## src/rtl/pll_clk_gen.sv

```systemverilog
`default_nettype none
// ============================================================================
// Module   : pll_clk_gen
// Purpose  : Digital stand-in for a vendor PLL. From the reference clock
//            clkin1 it derives five divided, phase-offset clocks with 50%
//            duty, and a sticky lock indicator.
// Ports    : clkin1   in  - reference clock (only clock of the block)
//            pll_rst  in  - asynchronous active-high reset
//            clkout0..clkout4 out - generated clocks (period ODIVn*Tclkin1)
//            pll_lock out - high once LOCK_CYCLES edges elapsed after reset
// Option   : PLL_CLK_LOCK_GATE_EN - when defined, every output is held low
//            until pll_lock and released without a truncated first pulse.
// Revision : 1.0 - initial release
// ============================================================================
module pll_clk_gen #(
  parameter real CLKIN_FREQ  = 50.0,  // MHz, informational only
  parameter int  ODIV0       = 1,
  parameter int  ODIV1       = 2,
  parameter int  ODIV2       = 4,
  parameter int  ODIV3       = 5,
  parameter int  ODIV4       = 10,
  parameter int  PHASE0      = 0,
  parameter int  PHASE1      = 0,
  parameter int  PHASE2      = 0,
  parameter int  PHASE3      = 0,
  parameter int  PHASE4      = 0,
  parameter int  LOCK_CYCLES = 256
) (
  input  logic clkin1,
  input  logic pll_rst,
  output logic clkout0,
  output logic clkout1,
  output logic clkout2,
  output logic clkout3,
  output logic clkout4,
  output logic pll_lock
);

  localparam int          NOUT          = 5;
  localparam int          ODIV_A  [NOUT] = '{ODIV0, ODIV1, ODIV2, ODIV3, ODIV4};
  localparam int          PHASE_A [NOUT] = '{PHASE0, PHASE1, PHASE2, PHASE3, PHASE4};
  localparam logic [15:0] LOCK_TGT      = 16'(LOCK_CYCLES);

  // The reference frequency only documents the intended operating point.
  if (CLKIN_FREQ <= 0.0) begin : g_freq_info
  end

  // --------------------------------------------------------------------------
  // Reset synchronizer: asserts with pll_rst, releases two clkin1 edges later.
  // --------------------------------------------------------------------------
  logic [1:0] sync_q;
  logic       rst_i;

  always_ff @(posedge clkin1 or posedge pll_rst) begin
    if (pll_rst) begin
      sync_q <= 2'b11;
    end else begin
      sync_q <= {sync_q[0], 1'b0};
    end
  end

  assign rst_i = sync_q[1];

  // --------------------------------------------------------------------------
  // Lock counter: saturates at LOCK_CYCLES; lock is set on the edge the
  // counter arrives there and is only cleared by reset.
  // --------------------------------------------------------------------------
  logic [15:0] lock_cnt_q;
  logic [15:0] lock_cnt_d;
  logic        lock_q;
  logic        lock_d;

  always_comb begin
    lock_cnt_d = lock_cnt_q;
    if (lock_cnt_q != LOCK_TGT) begin
      lock_cnt_d = lock_cnt_q + 16'd1;
    end
    lock_d = lock_q | (lock_cnt_d == LOCK_TGT);
  end

  always_ff @(posedge clkin1 or posedge rst_i) begin
    if (rst_i) begin
      lock_cnt_q <= 16'd0;
      lock_q     <= 1'b0;
    end else begin
      lock_cnt_q <= lock_cnt_d;
      lock_q     <= lock_d;
    end
  end

  assign pll_lock = lock_q;

  // --------------------------------------------------------------------------
  // Output dividers
  // --------------------------------------------------------------------------
  logic [NOUT-1:0] clk_out;

  for (genvar k = 0; k < NOUT; k++) begin : g_out
    localparam int D = ODIV_A[k];
    localparam int P = PHASE_A[k];

    logic raw;     // ungated divider output
    logic gate_q;  // falling-edge enable so it never cuts a high phase
    logic gate_d;
`ifdef PLL_CLK_LOCK_GATE_EN
    logic busy;    // divider high phase in progress at this falling edge
`endif

    if (D == 1) begin : g_bypass
      assign raw = clkin1;
`ifdef PLL_CLK_LOCK_GATE_EN
      // clkin1 is low right after its falling edge, so opening is always safe
      assign busy = 1'b0;
`endif
    end else begin : g_div
      localparam logic [9:0] LAST = 10'(D - 1);
      // Preloading with (D-P) mod D delays the counter sequence by P cycles.
      localparam logic [9:0] LOAD = 10'((D - P) % D);
      // (D+1)/2 equals D/2 for even D, so one threshold serves both cases.
      localparam logic [9:0] HIGH = 10'((D + 1) / 2);

      logic [9:0] cnt_q;
      logic [9:0] cnt_d;
      logic       p_q;
      logic       p_d;

      always_comb begin
        cnt_d = (cnt_q == LAST) ? 10'd0 : cnt_q + 10'd1;
        p_d   = (cnt_q < HIGH);
      end

      always_ff @(posedge clkin1 or posedge rst_i) begin
        if (rst_i) begin
          cnt_q <= LOAD;
          p_q   <= 1'b0;
        end else begin
          cnt_q <= cnt_d;
          p_q   <= p_d;
        end
      end

`ifdef PLL_CLK_LOCK_GATE_EN
      assign busy = p_q;
`endif

      if ((D % 2) == 0) begin : g_even
        assign raw = p_q;
      end else begin : g_odd
        // The falling-edge copy trims half a cycle off the (D+1)/2 high
        // phase, giving exactly D/2 input periods high.
        logic n_q;

        always_ff @(negedge clkin1 or posedge rst_i) begin
          if (rst_i) begin
            n_q <= 1'b0;
          end else begin
            n_q <= p_q;
          end
        end

        assign raw = p_q & n_q;
      end
    end

`ifdef PLL_CLK_LOCK_GATE_EN
    // Opens only while the divider is low, so the first pulse is full width.
    assign gate_d = lock_q & (gate_q | ~busy);
`else
    assign gate_d = 1'b1;
`endif

    always_ff @(negedge clkin1 or posedge rst_i) begin
      if (rst_i) begin
        gate_q <= 1'b0;
      end else begin
        gate_q <= gate_d;
      end
    end

    assign clk_out[k] = raw & gate_q;
  end

  assign clkout0 = clk_out[0];
  assign clkout1 = clk_out[1];
  assign clkout2 = clk_out[2];
  assign clkout3 = clk_out[3];
  assign clkout4 = clk_out[4];

endmodule
`default_nettype wire

```

## config.mk

```make
export PLATFORM = asap7
export DESIGN_NAME = pll_clk_gen
export DESIGN_NICKNAME = d
export VERILOG_FILES = /design/src/rtl/pll_clk_gen.sv
export SDC_FILE = /design/constraint.sdc
export NUM_CORES = 1
export LEC_CHECK = 0
export BUFFER_PORTS_ARGS = -buffer_cell BUFx2_ASAP7_75t_R
export CAP_MARGIN = 20
export CORE_MARGIN = 1
export CORE_UTILIZATION = 50
export CORNER = BC
export DETAILED_ROUTE_END_ITERATION = 7
export PLACE_DENSITY = 0.68
export REMOVE_ABC_BUFFERS = 1
export SYNTH_ARGS = -nofsm -noshare
export SYNTH_HDL_FRONTEND = slang
export SYNTH_SLANG_ARGS = --single-unit
```

## constraint.sdc

```tcl
# times in ps, capacitances in fF
create_clock -name clkin1 -period 218 [get_ports clkin1]
set_clock_uncertainty 5 [all_clocks]
set_input_delay 21.8 -clock clkin1 [delete_from_list [all_inputs] [get_ports clkin1]]
set_output_delay 21.8 -clock clkin1 [all_outputs]
set_load 1 [all_outputs]
```

## asap7_excerpts/config.mk

```make
# From asap7/config.mk (excerpt)
# The design's config.mk overrides what is set with ?=.
export DONT_USE_CELLS          = *x1p*_ASAP7* *xp*_ASAP7*
export DONT_USE_CELLS          += SDF* ICG*
export MIN_ROUTING_LAYER       ?= M2
export MIN_CLK_ROUTING_LAYER   ?= M4
export MAX_ROUTING_LAYER       ?= M7
```

## asap7_excerpts/tech.lef

```lef
# From asap7/lef/asap7_tech_1x_201209.lef (excerpt)
LAYER M1
  TYPE ROUTING ;
  DIRECTION VERTICAL ;
  PITCH 0.036 ;
  WIDTH 0.018 ;
END M1
LAYER M2
  TYPE ROUTING ;
  DIRECTION HORIZONTAL ;
  WIDTH 0.018 ;
  PITCH 0.045 0.036 ;
END M2
LAYER M3
  TYPE ROUTING ;
  DIRECTION VERTICAL ;
  PITCH 0.036 ;
  WIDTH 0.018 ;
END M3
LAYER M4
  TYPE ROUTING ;
  DIRECTION HORIZONTAL ;
  PITCH 0.048 ;
  WIDTH 0.024 ;
END M4
LAYER M5
  TYPE ROUTING ;
  DIRECTION VERTICAL ;
  PITCH 0.048 ;
  WIDTH 0.024 ;
END M5
LAYER M6
  TYPE ROUTING ;
  DIRECTION HORIZONTAL ;
  PITCH 0.064 ;
  WIDTH 0.032 ;
END M6
LAYER M7
  TYPE ROUTING ;
  DIRECTION VERTICAL ;
  PITCH 0.064 ;
  WIDTH 0.032 ;
  TYPE ROUTING ;
  DIRECTION VERTICAL ;
END M7
# From asap7/lef/asap7sc7p5t_28_R_1x_220121a.lef (excerpt)
SITE asap7sc7p5t
  CLASS CORE ;
  SIZE 0.054 BY 0.270 ;
END asap7sc7p5t
```

## asap7_excerpts/setRC.tcl

```tcl
# From asap7/setRC.tcl (excerpt)
# Resistance in kohm and capacitance in fF, per um of wire. Final timing uses extracted values instead.
set_layer_rc -layer M2 -resistance 4.62311E-02 -capacitance 1.84542E-01
set_layer_rc -layer M3 -resistance 3.63251E-02 -capacitance 1.53955E-01
set_layer_rc -layer M4 -resistance 2.03083E-02 -capacitance 1.89434E-01
set_layer_rc -layer M5 -resistance 1.93005E-02 -capacitance 1.71593E-01
set_layer_rc -layer M6 -resistance 1.18619E-02 -capacitance 1.76146E-01
set_layer_rc -layer M7 -resistance 1.25311E-02 -capacitance 1.47030E-01
set_wire_rc -signal -resistance 3.23151E-02 -capacitance 1.73323E-01
set_wire_rc -clock -resistance 5.13971E-02 -capacitance 1.44549E-01
```

## asap7_excerpts/cells.lib

```liberty
/* Parts of the Liberty data used for synthesis and timing (excerpt, values as in the source). It
   holds, for a selection of cell families, the type with the most total area after synthesis (run
   1). Units and nominal conditions, the same in each file, are given once. Other cells, attributes
   and tables are omitted. */
/* asap7/lib/NLDM/asap7sc7p5t_OA_RVT_FF_nldm_211120.lib.gz */
library (asap7sc7p5t_OA_RVT_FF_nldm_211120) {
  delay_model : table_lookup;
  capacitive_load_unit (1,ff);
  leakage_power_unit : "1pW";
  time_unit : "1ps";
  voltage_unit : "1V";
  input_threshold_pct_fall : 50;
  input_threshold_pct_rise : 50;
  nom_temperature : 0;
  nom_voltage : 0.77;
  output_threshold_pct_fall : 50;
  output_threshold_pct_rise : 50;
  slew_lower_threshold_pct_fall : 10;
  slew_lower_threshold_pct_rise : 10;
  slew_upper_threshold_pct_fall : 90;
  slew_upper_threshold_pct_rise : 90;
  operating_conditions (PVT_0P77V_0C) {
    process : 1;
    temperature : 0;
    voltage : 0.77;
  }
  cell (OAI21x1_ASAP7_75t_R) {
    area : 0.11664;
    leakage_power () {
      value : 91.5746;
    }
    pin (Y) {
      direction : output;
      function : "(!A1 * !A2) + (!B)";
    }
    pin (A1) {
      direction : input;
      capacitance : 1.23921;
    }
    pin (A2) {
      direction : input;
      capacitance : 1.07892;
    }
    pin (B) {
      direction : input;
      capacitance : 1.37889;
    }
  }
}
/* asap7/lib/NLDM/asap7sc7p5t_SIMPLE_RVT_FF_nldm_211120.lib.gz */
library (asap7sc7p5t_SIMPLE_RVT_FF_nldm_250407) {
  cell (XOR2x2_ASAP7_75t_R) {
    area : 0.16038;
    cell_leakage_power : 157.72;
    leakage_power () {
      value : 157.72;
    }
    pin (Y) {
      direction : output;
      function : "(A * !B) + (!A * B)";
    }
    pin (A) {
      direction : input;
      capacitance : 0.995826;
    }
    pin (B) {
      direction : input;
      capacitance : 1.08174;
    }
  }
}
/* asap7/lib/NLDM/asap7sc7p5t_SEQ_RVT_FF_nldm_220123.lib */
library (asap7sc7p5t_SEQ_RVT_FF_nldm_220123) {
  cell (DFFASRHQNx1_ASAP7_75t_R) {
    area : 0.37908;
    leakage_power () {
      value : 190.671;
    }
    pin (QN) {
      direction : output;
      function : "IQN";
    }
    pin (CLK) {
      direction : input;
      capacitance : 0.503152;
    }
    pin (D) {
      direction : input;
      capacitance : 0.623429;
    }
    pin (RESETN) {
      direction : input;
      capacitance : 0.802909;
    }
    pin (SETN) {
      direction : input;
      capacitance : 1.16446;
    }
    ff (IQN,IQNN) {
      clear : "!SETN";
      clocked_on : "CLK";
      next_state : "!D";
      preset : "!RESETN";
    }
  }
}
```

==> Cells and area after synthesis (run 1), for the excerpt's cell types <==
{ "synth_cell_usage": {"columns": ["cell_type", "count", "area_um2"], "rows": [
  ["DFFASRHQNx1", 65, 24.640],
  ["XOR2x2", 26, 4.170],
  ["OAI21x1", 16, 1.866],
  ["other types (28)", 126, 11.868],
  ["all cells", 233, 42.544]
]} }

==> qor.yml, run 1 <==
status: "complete, but fails checks"
violations: "negative setup slack"
clock_latency_ps: 47
syn_avg_cell_area_sq_um: 0.183
fin_util: 0.627
die_area_sq_um: 126
fp.dieH_microns: 11.2
wl_per_cell_microns: 1.41
use_m2: 0.145
ys_seq_area_frac: 0.579
path_cells: "BUFx3, NOR2x1, BUFx3"
drive_gt1_frac: 0.329
setup_slack_ps: -57.0
switching_share: 0.356
cts_tree: "done"
m4_length_microns: 32
row_count: 33
antenna_cells: 0
critical_path_required_ps: 191
setup-violations-final: 6
comb_power_share: 0.041
layout_common_cells: "TIEHIx1 (66), DFFASRHQNx1 (65), BUFx3 (28)"
core-area_sq_um: 81.8
maxSlewViolCount: 0
critical_path.slowest_cell: "DFFASRHQNx1"
io_pins: 8
synthToLayoutAreaGrowth_pct: 20.6
worst_pin_slew_ps: 122
synth_cell_type_count: 31
internal_power_mw: 0.380
h-tree-depth: 3
hold_viol: 0
wl_m2_microns: 244
seq_power_share: 0.466
gr-usage-m3: 0.123
m4_usage: 0.0174
rsz0062_at_grt: "yes"
arrival_ps: 248
dp.cells: 391
tns_ps: -280
power_density_nw_per_um2: 11500
clkSlewWorstSetupHoldPaths_ps: 26
hold_class: "primary input to async pin"
drtPass1Iterations: 2
grt_pass1_vias: 2350
leakagePower_nw: 25.5
detail-route-antenna-nets: 0
cts_setup_buffers: 0
layout.cells.non_filler: 413
drv_cap: 0
port_buffers: 7
synth_cells: 233
cts_buffer_depth: 2
power.switching_mw: 0.210
dp_slack_ps: -2.35
cpMostUsedCell: "BUFx3"
final_nets: 344
die_w_microns: 11.2
path_max_fanout: 4
final_common_cell: "TIEHIx1"
ir_drop_mv: 2.62
nFillCells: 446
crit_family: "flip-flops"
drt_wl_total_microns: 582
critPathLaunchType: "flip-flop"
synth_seq_cells: 65
slew-limit-headroom: 0.618
grt_pass1_wl_microns: 1030
overflow: 0
cts_buffers: 9
grtUsageTotal: 0.0635
vias: 2489
wl_m3_microns: 289
drtIter0Drc: 61
gp_congestion: 0.502
cts_root_buf: "BUFx2"
grt_max_degree: 56
top_usage_layer: "M2"
setup.worst_path.class: "flip-flop to output port"
max_stage_delay_ps: 42
drc: 0
power.total_mw: 0.590
rrSetupSlack_ps: 8
syn-cell-area_sq_um: 42.5
critPathBufInv: 2
start_util: 0.520
vias_per_cell: 6.03
yosys_warnings: 1
worstSetupEndpointType: "output port"
p_clk_frac: 0.494
hpwlAfterDp_microns: 418
cell type report:
type / instances / area [sq um] / area share
tap: 66 / 1.92 / 0.0375
clock buffer: 11 / 0.919 / 0.0179
multi-input combinational: 144 / 16.7 / 0.325
sequential: 65 / 24.6 / 0.480
timing repair buffer: 33 / 2.80 / 0.0545
tie: 67 / 2.93 / 0.0571
inverter: 18 / 0.787 / 0.0153
clock inverter: 9 / 0.627 / 0.0122
registers in the layout, indices dropped and copies added, names as in the netlist:
name and flops:
g_out.g_div.p_q 4, lock_cnt_q 16, pll_lock 1, g_out.g_div.g_odd.n_q 1, g_out.gate_q 1, g_out.g_div.cnt_q 40, sync_q 2
synth_stat cells:
| master | count | area [sq um] |
|---|---|---|
| AND5x1 | 3 | 0.350 |
| XOR2x2 | 26 | 4.17 |
| OR2x4 | 1 | 0.117 |
| DFFASRHQNx1 | 65 | 24.6 |
| AOI21x1 | 1 | 0.117 |
| TIEHIx1 | 1 | 0.0437 |
| AO21x1 | 5 | 0.437 |
| OR3x2 | 4 | 0.408 |
| OR2x2 | 3 | 0.262 |
| AO31x2 | 2 | 0.467 |
| AOI22x1 | 3 | 0.437 |
| OR3x1 | 15 | 1.31 |
| BUFx6f | 1 | 0.146 |
| OR4x1 | 5 | 0.510 |
| NAND3x1 | 1 | 0.160 |
| AND3x1 | 4 | 0.350 |
| OAI21x1 | 16 | 1.87 |
| OR3x4 | 2 | 0.262 |
| BUFx2 | 2 | 0.146 |
| OR5x1 | 3 | 0.350 |
| NAND2x1 | 7 | 0.612 |
| XNOR2x2 | 6 | 0.962 |
| NOR3x1 | 1 | 0.160 |
| AND2x2 | 15 | 1.31 |
| NOR2x1 | 9 | 0.787 |
| TIELOx1 | 1 | 0.0437 |
| OA211x2 | 2 | 0.233 |
| OA21x2 | 1 | 0.102 |
| OR4x2 | 2 | 0.233 |
| AND4x1 | 7 | 0.714 |
| INVx1 | 19 | 0.831 |
stage by stage:
step / cell area [sq um] / hold WS (ps)
after floorplan: 45.1 / 7.09
after global placement: 49.5 / 21.9
after detailed placement: 49.5 / 21.5
after CTS: 51.3 / 10.5
after global routing: 51.3 / 10.6
final: 51.3 / 11.9
what timing repair did:
item,4_1_cts,5_1_grt
resized for setup,5,0
gates cloned,0,0
pin swaps,5,0
hold buffers,4,0
setup endpoints to repair,6,6
endpoints found under the hold margin,2,0
kinds of logic (layout without fill, tap and decap cells):
group,after synthesis,count (layout),synth area share
AND/OR/NAND/NOR,82,82,0.186
AO/OA/AOI/OAI,30,30,0.0860
flip-flops,65,65,0.579
other,2,67,0.00206
buffers and inverters,22,71,0.0264
XOR/XNOR,32,32,0.121
power by group through the flow:
stage                     registers, mW  clock network (mW)  logic, mW
final                             0.275               0.291     0.0239
after global routing              0.275               0.310     0.0264
after CTS                         0.275               0.295     0.0236
after detailed placement          0.284              0.0136     0.0219
after global placement            0.284              0.0136     0.0218
after floorplan                   0.290             0.00960     0.0115
tightest hold or removal path: cells and delay by family:
kind / cells / cell delay, ps
buf+inv: 6 / 65
worst paths after layout:
check	start	end	cells after the start
min	pll_rst	sync_q[1]$_DFF_PP1_	6
max reg2reg	lock_cnt_q[3]$_DFF_PP0_	pll_lock$_DFF_PP0_	5
min in group clkin1	sync_q[0]$_DFF_PP1_	sync_q[1]$_DFF_PP1_	1
min reg2reg	sync_q[0]$_DFF_PP1_	sync_q[1]$_DFF_PP1_	1
max	g_out[2].gate_q$_DFF_NP0_	clkout0	3
max in group asynchronous	sync_q[1]$_DFF_PP1_	g_out[3].g_div.g_odd.n_q$_DFF_NP0_	0
layer usage:
layer	vias to the layer above	share of wire
M1	939	-
M2	1452	0.42
M3	78	0.50
M4	20	0.055
M5	0	0.026
M6	0	0
M7	-	0
Note: power is estimated with default switching activity, not from simulation.
==> run 2: changes to the inputs <==
Settings changed: CORE_MARGIN 1 to unset, CORE_UTILIZATION 50 to 55, PLACE_DENSITY 0.68 to 0.74.
==> qor.yml, run 2 (synthesis results as in run 1) <==
reg_top3: "g_out.g_div.cnt_q (40), lock_cnt_q (16), g_out.g_div.p_q (4)"
layout.cells.non_filler: 412  # -0.24%
cts_buffer_depth: 2  # unchanged
clock_latency_ps: 46  # about the same
grt_max_degree: 51  # -8.9%
vias_per_cell: 5.93  # -1.5%
cts_root_buf: "BUFx2"
violations: "negative setup slack"
hold_class: "primary input to async pin"
grtUsageTotal: 0.0670  # +0.00346
nFillCells: 382  # -14%
critical_path.slowest_cell: "DFFASRHQNx1"
critical_path_required_ps: 191  # about the same
power_density_nw_per_um2: 12300  # +6.8%
drtIter0Drc: 60  # -1.6%
hold_viol: 0  # unchanged
final_common_cell: "TIEHIx1"
h-tree-depth: 3  # unchanged
m4_length_microns: 40  # +25%
critPathLaunchType: "flip-flop"
dp_slack_ps: -1.23  # +1.12 ps
setup-violations-final: 6  # unchanged
setup.worst_path.class: "flip-flop to output port"
grt_pass1_wl_microns: 991  # -3.5%
core-area_sq_um: 75.6  # -7.6%
rsz0062_at_grt: "yes"
io_pins: 8  # unchanged
wl_m2_microns: 215  # -12%
dp.cells: 390  # -0.26%
vias: 2445  # -1.8%
drv_cap: 0  # unchanged
multi_input_comb_area_sq_um: 16.7  # unchanged
layout_common_cells: "TIEHIx1 (66), DFFASRHQNx1 (65), BUFx3 (29)"
ir_drop_mv: 3.96  # +51%
drtPass1Iterations: 3  # +1
regMostFlops: "g_out.g_div.cnt_q"
worstSetupEndpointType: "output port"
drive_gt1_frac: 0.330  # +0.00193
maxSlewViolCount: 0  # unchanged
grt_pass1_vias: 2327  # -0.98%
cts_setup_buffers: 0  # unchanged
detail-route-antenna-nets: 0  # unchanged
critPathBufInv: 2  # unchanged
cpMostUsedCell: "BUFx3"
die_area_sq_um: 117  # -7.5%
wl_m3_microns: 285  # -1.4%
overflow: 0  # unchanged
cts_buffers: 9  # unchanged
worst_pin_slew_ps: 111  # -10.9 ps
synthToLayoutAreaGrowth_pct: 21.4
wl_per_cell_microns: 1.36  # -3.5%
seqCellArea_sq_um: 24.6  # unchanged
die_w_microns: 10.8  # -3.8%
top_layer: "M5"
crit_family: "flip-flops"
drt_wl_total_microns: 560  # -3.8%
hold_ws_ps: 11.6  # -0.298 ps
setup_slack_ps: -58.6  # -1.60 ps
status: "complete, but fails checks"
arrival_ps: 250  # +2 ps
port_buffers: 7  # unchanged
cts_tree: "done"
clkSlewWorstSetupHoldPaths_ps: 24  # about the same
leakagePower_nw: 25.9  # +1.4%
final_nets: 345  # +0.29%
path_max_fanout: 4  # unchanged
fp.dieH_microns: 10.8  # -3.8%
drc: 0  # unchanged
hpwlAfterDp_microns: 413  # -1.4%
tns_ps: -284  # -3.85 ps
largest_reg_flops: 40  # unchanged
antenna_cells: 0  # unchanged
path_cells: "BUFx3, NOR2x1, BUFx3"
row_count: 32  # -3.0%
slew-limit-headroom: 0.652  # +0.0342
start_util: 0.563  # +0.0427
gp_congestion: 0.539  # +7.4%
max_stage_delay_ps: 42  # about the same
[run 2: cell types whose count changed in the layout (fill, tap and decap cells not counted)]
cell,change
BUFx8,+1
INVx3,-3
BUFx12,+1
INVx4,+1
BUFx3,+1
[run 2: final timing paths]
check | startpoint | to | slack, ps | cells after the start
setup / recovery | g_out[2].gate_q$_DFF_NP0_ | clkout0 | -59 | 3
hold / removal | pll_rst | sync_q[0]$_DFF_PP1_ | 12 | 6
setup reg to reg | lock_cnt_q[8]$_DFF_PP0_ | pll_lock$_DFF_PP0_ | 15 | 5
hold reg to reg | sync_q[0]$_DFF_PP1_ | sync_q[1]$_DFF_PP1_ | 27 | 1
max in group asynchronous | sync_q[1]$_DFF_PP1_ | g_out[3].g_div.g_odd.n_q$_DFF_NP0_ | 69 | 0
min in group clkin1 | sync_q[0]$_DFF_PP1_ | sync_q[1]$_DFF_PP1_ | 27 | 1
[run 2: routing by layer]
metal / track usage / vias to the layer above
M4: 0.0175 / 16
M5: 0.0293 / 0
M2: 0.151 / 1391
M3: 0.132 / 97
M7: 0 / -
M1: - / 941
M6: 0 / 0
[run 2: per-stage QoR]
stage	total power, mW	utilization	area (sq um)
finish	0.634	0.683	51.6
global route	0.654	0.683	51.6
CTS	0.637	0.683	51.6
detailed placement	0.320	0.656	49.6
global placement	0.319	0.656	49.6
floorplan	0.311	-	45.1
[run 2: power breakdown]
group	internal (mW)	switching, mW	total, mW	leakage, nW
Clock	0.150	0.185	0.335	1.36
Sequential	0.273	0.000855	0.274	6.95
Combinational	0.00410	0.0208	0.0249	17.5
Total	0.427	0.207	0.634	25.9
[run 2: tightest hold or removal path: stages]
cell and delay (ps):
BUFx2 10, BUFx2 12, BUFx2 12, BUFx2 12, INVx1 5, BUFx2 14
[run 2: layout make-up]
cell class,instances,area share
Sequential cell,65,0.477
Multi-Input combinational cell,144,0.323
Tie cell,67,0.0568
Timing Repair Buffer,34,0.0559
Tap cell,64,0.0361
Clock buffer,13,0.0257
Inverter,18,0.0152
Clock inverter,7,0.00960
[run 2: repair_timing]
| item | 4_1_cts | 5_1_grt |
|---|---|---|
| pin swaps | 3 | 0 |
| endpoints found under the hold margin | 2 | 0 |
| hold buffers | 4 | 0 |
| gates resized for setup | 5 | 0 |
| setup endpoints to repair | 6 | 6 |
==> run 3: changes to the inputs <==
Settings changed: MAX_ROUTING_LAYER set to M5, PLACE_DENSITY 0.74 to 0.86.
==> qor.yml, run 3 (synthesis results as in run 1) <==
detail-route-antenna-nets: 0  # unchanged
wl_per_cell_microns: 1.40  # +3.2%
fp.dieH_microns: 10.8  # unchanged
cts_tree: "done"
placed_area_sq_um: 49.6  # unchanged
vias: 2413  # -1.3%
ir_drop_mv: 4.45  # +12%
cts_buffers: 9  # unchanged
drt_wl_total_microns: 578  # +3.2%
worstSetupEndpointType: "output port"
m4_length_microns: 48  # +20%
grt_max_degree: 47  # -7.8%
setup_slack_ps: -56.3  # +2.35 ps
grt_pass1_vias: 2384  # +2.4%
rrSetupSlack_ps: 10  # -5 ps
dp.cells: 390  # unchanged
clock_latency_ps: 46  # about the same
cts_buffer_depth: 2  # unchanged
status: "complete, but fails checks"
leakagePower_nw: 25.7  # -0.50%
slew-limit-headroom: 0.694  # +0.0412
drtPass1Iterations: 4  # +1
worst_pin_slew_ps: 98.0  # -13.2 ps
r2r-start: "lock_cnt_q[3]$_DFF_PP0_"
hold_class: "primary input to async pin"
power_density_nw_per_um2: 11900  # -3.3%
wl_m3_microns: 313  # +9.8%
core-area_sq_um: 75.6  # unchanged
setup.worst_path.class: "flip-flop to output port"
synthToLayoutAreaGrowth_pct: 21.0
critical_path_required_ps: 191  # about the same
die_w_microns: 10.8  # unchanged
arrival_ps: 247  # -2 ps
row_count: 32  # unchanged
regMostFlops: "g_out.g_div.cnt_q"
clkSlewWorstSetupHoldPaths_ps: 23  # -2 ps
gp_congestion: 0.571  # +5.9%
maxSlewViolCount: 0  # unchanged
hold_viol: 0  # unchanged
reg_top3: "g_out.g_div.cnt_q (40), lock_cnt_q (16), g_out.g_div.p_q (4)"
grtUsageTotal: 0.0896  # +0.0226
cts_root_buf: "BUFx2"
overflow: 0  # unchanged
vias_per_cell: 5.86  # -1.3%
design_area_sq_um: 51.5  # -0.25%
drive_gt1_frac: 0.328  # -0.00287
drc: 0  # unchanged
rsz0062_at_grt: "yes"
worstRegToRegCells: 5  # unchanged
start_util: 0.563  # unchanged
io_pins: 8  # unchanged
hpwlAfterDp_microns: 436  # +5.6%
drtIter0Drc: 92  # +53%
final_common_cell: "TIEHIx1"
path_max_fanout: 4  # unchanged
top_layer: "M5"
h-tree-depth: 3  # unchanged
violations: "negative setup slack"
wl_m2_microns: 204  # -5.1%
die_area_sq_um: 117  # unchanged
rr_endpoint: "pll_lock$_DFF_PP0_"
port_buffers: 7  # unchanged
final_nets: 345  # unchanged
setup-violations-final: 6  # unchanged
critPathLaunchType: "flip-flop"
layout_common_cells: "TIEHIx1 (66), DFFASRHQNx1 (65), BUFx3 (29)"
nFillCells: 343  # -10%
largest_reg_flops: 40  # unchanged
layout.cells.non_filler: 412  # unchanged
grt_pass1_wl_microns: 1010  # +2.3%
drv_cap: 0  # unchanged
antenna_cells: 0  # unchanged
## run 3: how the worst max path moves through the flow
stage,from,cells after the start,end,slack (ps)
2_1_floorplan,sync_q[1]$_DFF_PP1_,0,g_out[2].gate_q$_DFF_NP0_,-47
3_3_place_gp,g_out[2].gate_q$_DFF_NP0_,3,clkout2,-0.5
3_5_place_dp,g_out[2].gate_q$_DFF_NP0_,3,clkout2,-1
4_1_cts,g_out[2].gate_q$_DFF_NP0_,3,clkout0,-58
5_1_grt,g_out[2].gate_q$_DFF_NP0_,3,clkout0,-65
6_report,g_out[2].gate_q$_DFF_NP0_,3,clkout0,-56
## run 3: worst max-delay path: stages, from the launching register on
cell and delay [ps]:
DFFASRHQNx1 42, BUFx3 20, NOR2x1 9, BUFx3 13
## run 3: report_power, final
group | switching (mW) | internal (mW) | total, mW
sequential | 0.000826 | 0.273 | 0.274
clock | 0.172 | 0.140 | 0.312
combinational | 0.0209 | 0.00409 | 0.0250
total | 0.193 | 0.418 | 0.611
## run 3: through the flow
step / setup slack [ps] / power (mW) / hold WS, ps / utilization / setup TNS [ps]
global placement: -0.472 / 0.319 / 20.4 / 0.656 / -0.790
global route: -65.5 / 0.634 / 10.7 / 0.681 / -315
finish: -56.3 / 0.611 / 11.3 / 0.681 / -273
detailed placement: -1.12 / 0.319 / 20.9 / 0.656 / -2.36
CTS: -57.8 / 0.614 / 10.1 / 0.681 / -279
floorplan: -47.0 / 0.311 / 7.09 / - / -95.7
## run 3: timing repair
action,4_1_cts,5_1_grt
hold buffers,4,0
setup buffers,0,0
pin swaps,3,1
endpoints found under the hold margin,2,0
endpoints found under the setup margin,6,6
gates resized for setup,5,0
## run 3: layout make-up
type,instances,area (sq um),share of cell area
Sequential cell,65,24.6,0.478
Multi-Input combinational cell,144,16.7,0.324
Tie cell,67,2.93,0.0569
Timing Repair Buffer,34,2.89,0.0561
Tap cell,64,1.87,0.0362
Clock buffer,13,1.28,0.0249
Inverter,18,0.787,0.0153
Clock inverter,7,0.408,0.00793
## run 3: layer usage
layer,global-route usage,vias up
M3,0.140,94
M5,0.0222,0
M1,-,941
M4,0.0271,12
M6,-,0
M7,-,-
M2,0.149,1366
